--- src/rtl/fifo_arb_pkg.sv ---
// fifo_arb_pkg: shared state encoding and default sizes for the FIFO write arbiter.
package fifo_arb_pkg;
    typedef enum logic {
        ST_IDLE  = 1'b0,
        ST_ISSUE = 1'b1
    } state_e;
    localparam int NUM_REQ_DEF = 4;
    localparam int DATA_W_DEF  = 8;
    localparam int STALL_CNT_W = 16;
endpackage

--- src/rtl/fifo_write_arbiter_rr_pick.sv ---
// rr_pick: combinational round-robin picker, first set bit searching upward from last+1 with wrap.
module rr_pick #(
    parameter int N  = 4,
    parameter int LW = $clog2(N)
) (
    input  logic [N-1:0]  req,
    input  logic [LW-1:0] last,
    output logic [N-1:0]  win,
    output logic [LW-1:0] win_idx
);
    always_comb begin
        win     = '0;
        win_idx = '0;
        // Walk from the farthest offset down so the nearest requester overwrites last.
        for (int k = N; k >= 1; k--) begin
            if (req[LW'((int'(last) + k) % N)]) begin
                win_idx = LW'((int'(last) + k) % N);
                win     = '0;
                win[LW'((int'(last) + k) % N)] = 1'b1;
            end
        end
    end
endmodule

--- src/rtl/fifo_write_arbiter.sv ---
// fifo_write_arbiter: round-robin sharing of one FIFO write port between NUM_REQ producers.
// Optional FIFO_ARB_STALL_CNT_EN adds a saturating count of ISSUE cycles held by fifo_full.
module fifo_write_arbiter
    import fifo_arb_pkg::*;
#(
    parameter int NUM_REQ = NUM_REQ_DEF,
    parameter int DATA_W  = DATA_W_DEF
) (
    input  logic                      clk_in,
    input  logic                      reset,
    input  logic                      flush,
    input  logic [NUM_REQ-1:0]        req,
    input  logic [NUM_REQ*DATA_W-1:0] req_data,
    input  logic                      fifo_full,
    output logic [NUM_REQ-1:0]        gnt,
    output logic                      insert,
    output logic [DATA_W-1:0]         data_out,
`ifdef FIFO_ARB_STALL_CNT_EN
    output logic [STALL_CNT_W-1:0]    stall_cnt,
`endif
    output logic                      busy
);
    localparam int LW = $clog2(NUM_REQ);

    state_e              state_q, state_d;
    logic [LW-1:0]       last_q, last_d, sel_q, sel_d, win_idx;
    logic [NUM_REQ-1:0]  sel_oh_q, sel_oh_d, win, gnt_q, gnt_d;
    logic [DATA_W-1:0]   word_q, word_d, dout_q, dout_d;
    logic                insert_q, insert_d, take, issue;

    rr_pick #(.N(NUM_REQ), .LW(LW)) u_pick (
        .req     (req),
        .last    (last_q),
        .win     (win),
        .win_idx (win_idx)
    );

    assign take  = state_q == ST_IDLE && !flush && |req;
    assign issue = state_q == ST_ISSUE && !flush && !fifo_full;

    always_ff @(posedge clk_in or posedge reset) begin
        if (reset) begin
            state_q  <= ST_IDLE;
            last_q   <= LW'(NUM_REQ - 1);
            sel_q    <= '0;
            sel_oh_q <= '0;
            word_q   <= '0;
            gnt_q    <= '0;
            insert_q <= 1'b0;
            dout_q   <= '0;
        end else begin
            state_q  <= state_d;
            last_q   <= last_d;
            sel_q    <= sel_d;
            sel_oh_q <= sel_oh_d;
            word_q   <= word_d;
            gnt_q    <= gnt_d;
            insert_q <= insert_d;
            dout_q   <= dout_d;
        end
    end

    always_comb begin
        state_d = state_q;
        if (state_q == ST_ISSUE && (flush || !fifo_full)) state_d = ST_IDLE;
        else if (take) state_d = ST_ISSUE;
    end

    always_comb begin
        sel_d    = take ? win_idx : sel_q;
        sel_oh_d = take ? win : sel_oh_q;
        word_d   = take ? req_data[win_idx*DATA_W +: DATA_W] : word_q;
        last_d   = issue ? sel_q : last_q;
        gnt_d    = issue ? sel_oh_q : '0;
        insert_d = issue;
        dout_d   = issue ? word_q : dout_q;
    end

    assign gnt      = gnt_q;
    assign insert   = insert_q;
    assign data_out = dout_q;
    assign busy     = state_q != ST_IDLE;

`ifdef FIFO_ARB_STALL_CNT_EN
    logic [STALL_CNT_W-1:0] stall_q;
    always_ff @(posedge clk_in or posedge reset) begin
        if (reset) stall_q <= '0;
        else if (state_q == ST_ISSUE && !flush && fifo_full && stall_q != '1) stall_q <= stall_q + STALL_CNT_W'(1);
    end
    assign stall_cnt = stall_q;
`endif
endmodule

--- config.mk ---
export PLATFORM = ihp-sg13g2
export DESIGN_NAME = fifo_write_arbiter
export DESIGN_NICKNAME = d
export VERILOG_FILES = /design/src/rtl/fifo_arb_pkg.sv /design/src/rtl/fifo_write_arbiter_rr_pick.sv /design/src/rtl/fifo_write_arbiter.sv
export SDC_FILE = /design/constraint.sdc
export NUM_CORES = 1
export LEC_CHECK = 0
export BUFFER_PORTS_ARGS = -buffer_cell sg13g2_buf_4
export CAP_MARGIN = 10
export CELL_PAD_IN_SITES_DETAIL_PLACEMENT = 1
export CELL_PAD_IN_SITES_GLOBAL_PLACEMENT = 2
export CORE_ASPECT_RATIO = 0.8
export CORE_UTILIZATION = 32
export DETAILED_ROUTE_END_ITERATION = 8
export PLACE_DENSITY_LB_ADDON = 0.1
export SYNTH_ARGS = -nofsm -noshare
export SYNTH_HDL_FRONTEND = slang
export SYNTH_SLANG_ARGS = --single-unit
--- constraint.sdc ---
create_clock -name clk_in -period 1.39 [get_ports clk_in]
set_input_delay 0.278 -clock clk_in [delete_from_list [all_inputs] [get_ports clk_in]]
set_output_delay 0.278 -clock clk_in [all_outputs]
set_load 0.005 [all_outputs]
==> results of run 1 <==
[registers in the layout (all words and copies together), names as in the netlist]
register  cells
gnt           2
insert        1
sel_oh_q      2
word_q        8
busy          1
data_out      8
last_q        2
sel_q         2
[synth_stat cells]
master / number / area (um^2)
a21oi_1: 6 / 54.43
and2_1: 15 / 136.1
nor3_2: 3 / 48.99
nor4_1: 9 / 97.98
dfrbpq_1: 26 / 1274
buf_8: 3 / 70.76
nand3_1: 16 / 145.2
nand2b_1: 3 / 27.22
a221oi_1: 1 / 14.52
buf_4: 3 / 43.55
nand3b_1: 1 / 12.70
nand4_1: 17 / 185.1
or2_1: 2 / 18.14
a21o_1: 1 / 12.70
o21ai_1: 29 / 263.1
nand2_1: 23 / 166.9
or3_1: 9 / 114.3
inv_1: 13 / 70.76
buf_1: 13 / 94.35
mux2_1: 8 / 145.2
nor2_1: 5 / 36.29
tielo: 1 / 7.258
nor2b_1: 10 / 90.72
[path summary, 6_finish.rpt]
path | start | endpoint | slack [ns]
max | last_q[0] | word_q[6] | 0.20
min | fifo_full | insert | 0.26
max reg2reg | last_q[0] | word_q[6] | 0.20
min reg2reg | sel_q[0] | last_q[0] | 0.27
max in group asynchronous | reset | sel_oh_q[0] | 0.67
min in group asynchronous | reset | data_out[7] | 0.41
[power by group]
group          total (mW)  internal, mW  switching [mW]
registers            1.50          1.39           0.109
logic               0.826         0.435           0.391
clock network       0.299         0.138           0.162
[layer usage]
layer   wire length, um  up-vias  track usage, %
Metal1                -      918               -
Metal2             3903      779           14.08
Metal3             3512        4           9.397
Metal4               13        0               0
Metal5                0        -               0
[final cells by class]
class / instances / area share [%]
multi-input cells: 158 / 38.88
flip-flops and latches: 26 / 31.55
repair buffers: 85 / 25.39
clock buffers: 5 / 1.798
inverters: 13 / 1.753
tie cells: 2 / 0.3596
clock inverters: 2 / 0.2697
[worst register-to-register path, stage by stage (launching register included)]
cell and delay [ns]:
dfrbpq_1 0.24, buf_1 0.13, nand2_1 0.06, a21oi_1 0.15
buf_2 0.16, nor4_1 0.07, o21ai_1 0.14, nand4_1 0.13
[cells in the final DEF (no fill, tap or decap)]
master / n
buf_2: 9
buf_4: 59
nand2_1: 23
nor2b_1: 10
nand2b_1: 3
nand4_1: 17
nand3b_1: 1
inv_1: 15
a221oi_1: 1
a21oi_1: 6
nor3_2: 3
a21o_1: 1
o21ai_1: 29
or3_1: 9
tielo: 2
buf_1: 22
or2_1: 2
mux2_1: 8
dfrbpq_1: 26
nor4_1: 9
and2_1: 15
nor2_1: 5
nand3_1: 16
[cells by family after synthesis]
family | Yosys count | share of synthesized area [%]
other | 1 | 0.2319
AOI/OAI and AO/OA | 37 | 11.01
and+or+nand+nor | 113 | 34.49
buffers and inverters | 32 | 8.928
muxes | 8 | 4.638
DFF | 26 | 40.70
[metrics by stage]
stage / hold slack [ns] / instance area [um^2] / cells / total power, mW
after floorplan: 0.2468 / 3137 / 218 / 1.983
after global placement: 0.2572 / 3954 / 284 / 2.353
after detailed placement: 0.2618 / 3954 / 284 / 2.361
after CTS: 0.2536 / 4037 / 291 / 2.661
after global routing: 0.2568 / 4037 / 291 / 2.792
final: 0.2572 / 4037 / 291 / 2.627
==> impl_metrics.json, run 1 <==
{
  "drv_fanout": 0,
  "relSlewSlack_pct": 85.89,
  "syn_area_per_cell_um2": 14.42,
  "gp_congestion": 0.5301,
  "grt_overflow": 0,
  "io_pins": 54,
  "path_class": "flip-flop to flip-flop",
  "insertedDiodeCount": 0,
  "synth_seq_area_share_pct": 40.70,
  "cts_htree_levels": 2,
  "start_util_pct": 32.75,
  "tightest_slew_ns": 0.3539,
  "peakVddDrop_mv": 7.561,
  "dpl_worst_slack_ns": 0.08224,
  "routed_wl_um": 7429,
  "dr_total_vias": 1701,
  "cp.required_ns": 1.46,
  "reg2regPathDepth": 7,
  "fin_nets": 331,
  "cp_slowest_stage_delay_ns": 0.24,
  "numCtsBuffers": 5,
  "finalClockSkew_ns": 0.001177,
  "fin_crit_sh_pct": 85.83,
  "final_hold_viol_count": 0,
  "cp_num_cells": 7,
  "clk_pin_slew_ns": 0.05,
  "fin_util_pct": 42.24,
  "holdPathStages": 2,
  "ys_seq_elements": 26,
  "core_area_um2": 9556,
  "setup_tns_ns": 0,
  "die_h_um": 123.5,
  "synth-warning-count": 1,
  "grt_max_degree": 9,
  "cp-start-kind": "flip-flop",
  "clock-root-buffer": "buf_4",
  "synthDistinctLibCells": 23,
  "grt_pass1_vias": 1823,
  "cts_tree": "built",
  "worst-path-buf-inv": 2,
  "period_needed_ns": 1.193,
  "fp-row-count": 23,
  "outcome": "complete, no violations",
  "path_max_fanout": 8,
  "dieArea_um2": 17970,
  "dpl.hpwl_um": 6178,
  "numPortBuffers": 51,
  "cts_hold_buf": 0,
  "cellLeakagePower_nw": 342.5,
  "seqCellArea_um2": 1274,
  "clockBufferDepth": 2,
  "drive_gt1_share_pct": 24.40,
  "power.density_nw_per_um2": 650.8,
  "cts_resized": 0,
  "crit_path_end_kind": "flip-flop",
  "rsz0062_at_grt": "no",
  "synth_cells": 217,
  "vias_per_cell": 5.845,
  "post-cts-setup-buffer-count": 0,
  "clock.fmax_mhz": 838.2,
  "wl_per_cell_um": 25.53,
  "fillers": 704,
  "drt_iter0_markers": 68,
  "clk-insertion-delay-late_ns": 0.19,
  "cts_sinks": 26,
  "first_pass_iters": 4,
  "grt_first_pass_wirelength_um": 11890,
  "crit_arrival_ns": 1.26,
  "setup_viol": 0,
  "grt_antenna_before_repair": 0,
  "worst_path_max_delay_cell": "dfrbpq_1",
  "die_w_um": 145.6,
  "holdCritPathClass": "primary input to flip-flop",
  "worst_path_dominant_cell_family": "buffers and inverters",
  "area.growth.synth_to_final_pct": 28.99,
  "drc": 0,
  "layout_setup_ws_ns": 0.1969,
  "grtUsageTotal_pct": 5.728,
  "multi_input_area_um2": 1569,
  "path_cells": "buf_1 -> nand2_1 -> a21oi_1 -> buf_2 -> nor4_1 -> o21ai_1 -> nand4_1",
  "netlist_area_um2": 3130,
  "ant_nets": 0,
  "slew_violations": 0,
  "taps": 0,
  "maxCapViolCount": 0
}
Power figures use the tool's default switching activity.
==> run 2: changes to the inputs <==
--- a/config.mk
+++ b/config.mk
@@ -10,7 +10,8 @@
 export CELL_PAD_IN_SITES_DETAIL_PLACEMENT = 1
 export CELL_PAD_IN_SITES_GLOBAL_PLACEMENT = 2
 export CORE_ASPECT_RATIO = 0.8
-export CORE_UTILIZATION = 32
+export CORE_UTILIZATION = 33
+export CTS_BUF_LIST = sg13g2_buf_4
 export DETAILED_ROUTE_END_ITERATION = 8
 export PLACE_DENSITY_LB_ADDON = 0.1
 export SYNTH_ARGS = -nofsm -noshare
==> impl_metrics.json, run 2 (synthesized netlist as in run 1, its figures left out) <==
{
  "post-cts-setup-buffer-count": 0,
  "cts_resized": 0,
  "rrSetupSlack_ns": 0.18,
  "outcome": "complete, no violations",
  "setup_viol": 0,
  "final_hold_viol_count": 0,
  "rsz0062_at_grt": "no",
  "cp-start-kind": "flip-flop",
  "grt_overflow": 0,
  "relSlewSlack_pct": 86.53,
  "gp_congestion": 0.4957,
  "cp.required_ns": 1.46,
  "drive_gt1_share_pct": 25.00,
  "start_util_pct": 34.69,
  "layout_setup_ws_ns": 0.1804,
  "cts_hold_buf": 0,
  "period_needed_ns": 1.210,
  "routed_wl_um": 7540,
  "final_common_cell": "buf_4",
  "fp-row-count": 22,
  "area.growth.synth_to_final_pct": 27.77,
  "cts_tree": "built",
  "dpl.hpwl_um": 6136,
  "place_area_um2": 3915,
  "slew_violations": 0,
  "wl_per_cell_um": 26.55,
  "dr_total_vias": 1621,
  "tightest_slew_ns": 0.3378,
  "design_area_um2": 3999,
  "fin_nets": 324,
  "cts_sinks": 26,
  "clock.fmax_mhz": 826.7,
  "insertedDiodeCount": 0,
  "numCtsBuffers": 5,
  "holdCritPathClass": "primary input to flip-flop",
  "crit_arrival_ns": 1.28,
  "grtUsageTotal_pct": 6.071,
  "maxCapViolCount": 0,
  "drc": 0,
  "final_cell_mix": "buf_4, o21ai_1, dfrbpq_1, nand2_1, nand4_1",
  "clk_pin_slew_ns": 0.05,
  "cts_htree_levels": 2,
  "drv_fanout": 0,
  "grt_pass1_vias": 1893,
  "path_max_fanout": 8,
  "vias_per_cell": 5.708,
  "die_h_um": 122.1,
  "clk-insertion-delay-late_ns": 0.20,
  "finalClockSkew_ns": 0.006103,
  "io_pins": 54,
  "dpl_worst_slack_ns": 0.01656,
  "grt_first_pass_wirelength_um": 12070,
  "power.density_nw_per_um2": 660.2,
  "crit_path_end_kind": "flip-flop",
  "ant_nets": 0,
  "path_class": "flip-flop to flip-flop",
  "peakVddDrop_mv": 5.636,
  "fin_crit_sh_pct": 87.02,
  "drt_iter0_markers": 87,
  "clock-root-buffer": "buf_4",
  "numPortBuffers": 51,
  "die_w_um": 143.9,
  "taps": 0,
  "setup_tns_ns": 0,
  "grt_max_degree": 9,
  "core_area_um2": 9021,
  "first_pass_iters": 4,
  "cellLeakagePower_nw": 309.4,
  "dieArea_um2": 17570,
  "grt_antenna_before_repair": 0,
  "clockBufferDepth": 2
}
## run 2: cell types whose count changed in the layout (fill, tap and decap cells not counted)
cell,before,now
buf_1,22,15
buf_2,9,10
buf_4,59,56
buf_8,0,2
## run 2: per-stage QoR
| step | instances | hold slack (ns) | total power [mW] | util (%) |
|---|---|---|---|---|
| after global placement | 277 | 0.2657 | 2.351 | 43.40 |
| after detailed placement | 277 | 0.2631 | 2.364 | 43.40 |
| after global routing | 284 | 0.2627 | 2.805 | 44.33 |
| final | 284 | 0.2659 | 2.640 | 44.33 |
| after floorplan | 218 | 0.2468 | 1.983 | - |
| after CTS | 284 | 0.2651 | 2.666 | 44.33 |
## run 2: path summary, 6_finish.rpt
| path | endpoint | cells after the start | from |
|---|---|---|---|
| setup / recovery | word_q[7] | 7 | last_q[1] |
| hold / removal | busy | 3 | fifo_full |
| setup reg to reg | word_q[7] | 7 | last_q[1] |
| hold reg to reg | gnt[1] | 1 | sel_oh_q[1] |
| max in group asynchronous | data_out[1] | 3 | reset |
| min in group asynchronous | word_q[0] | 2 | reset |
## run 2: critical path, cell delays in order (launching register included)
cell and delay (ns):
dfrbpq_1 0.25, buf_2 0.16, buf_1 0.18, nor2b_1 0.07, o21ai_1 0.04, nand3_1 0.12
o21ai_1 0.15, nand4_1 0.11
## run 2: area by class of cell
type                       instances  area [um^2]
clock buffer                       5        72.58
fill                             668         5022
sequential                        26         1274
multi-input combinational        158         1569
timing repair buffer              78        987.0
inverter                          13        70.76
tie                                2        14.52
clock inverter                     2        10.89
## run 2: report_power, final
group	total, mW	switching [mW]	internal (mW)
Combinational	0.834	0.403	0.431
Sequential	1.51	0.113	1.39
Clock	0.301	0.163	0.138
## run 2: layer usage
metal / global-route usage (%) / wire [um]
Metal4: 0 / 21
Metal2: 14.92 / 4200
Metal3: 9.946 / 3317
Metal5: 0 / 0
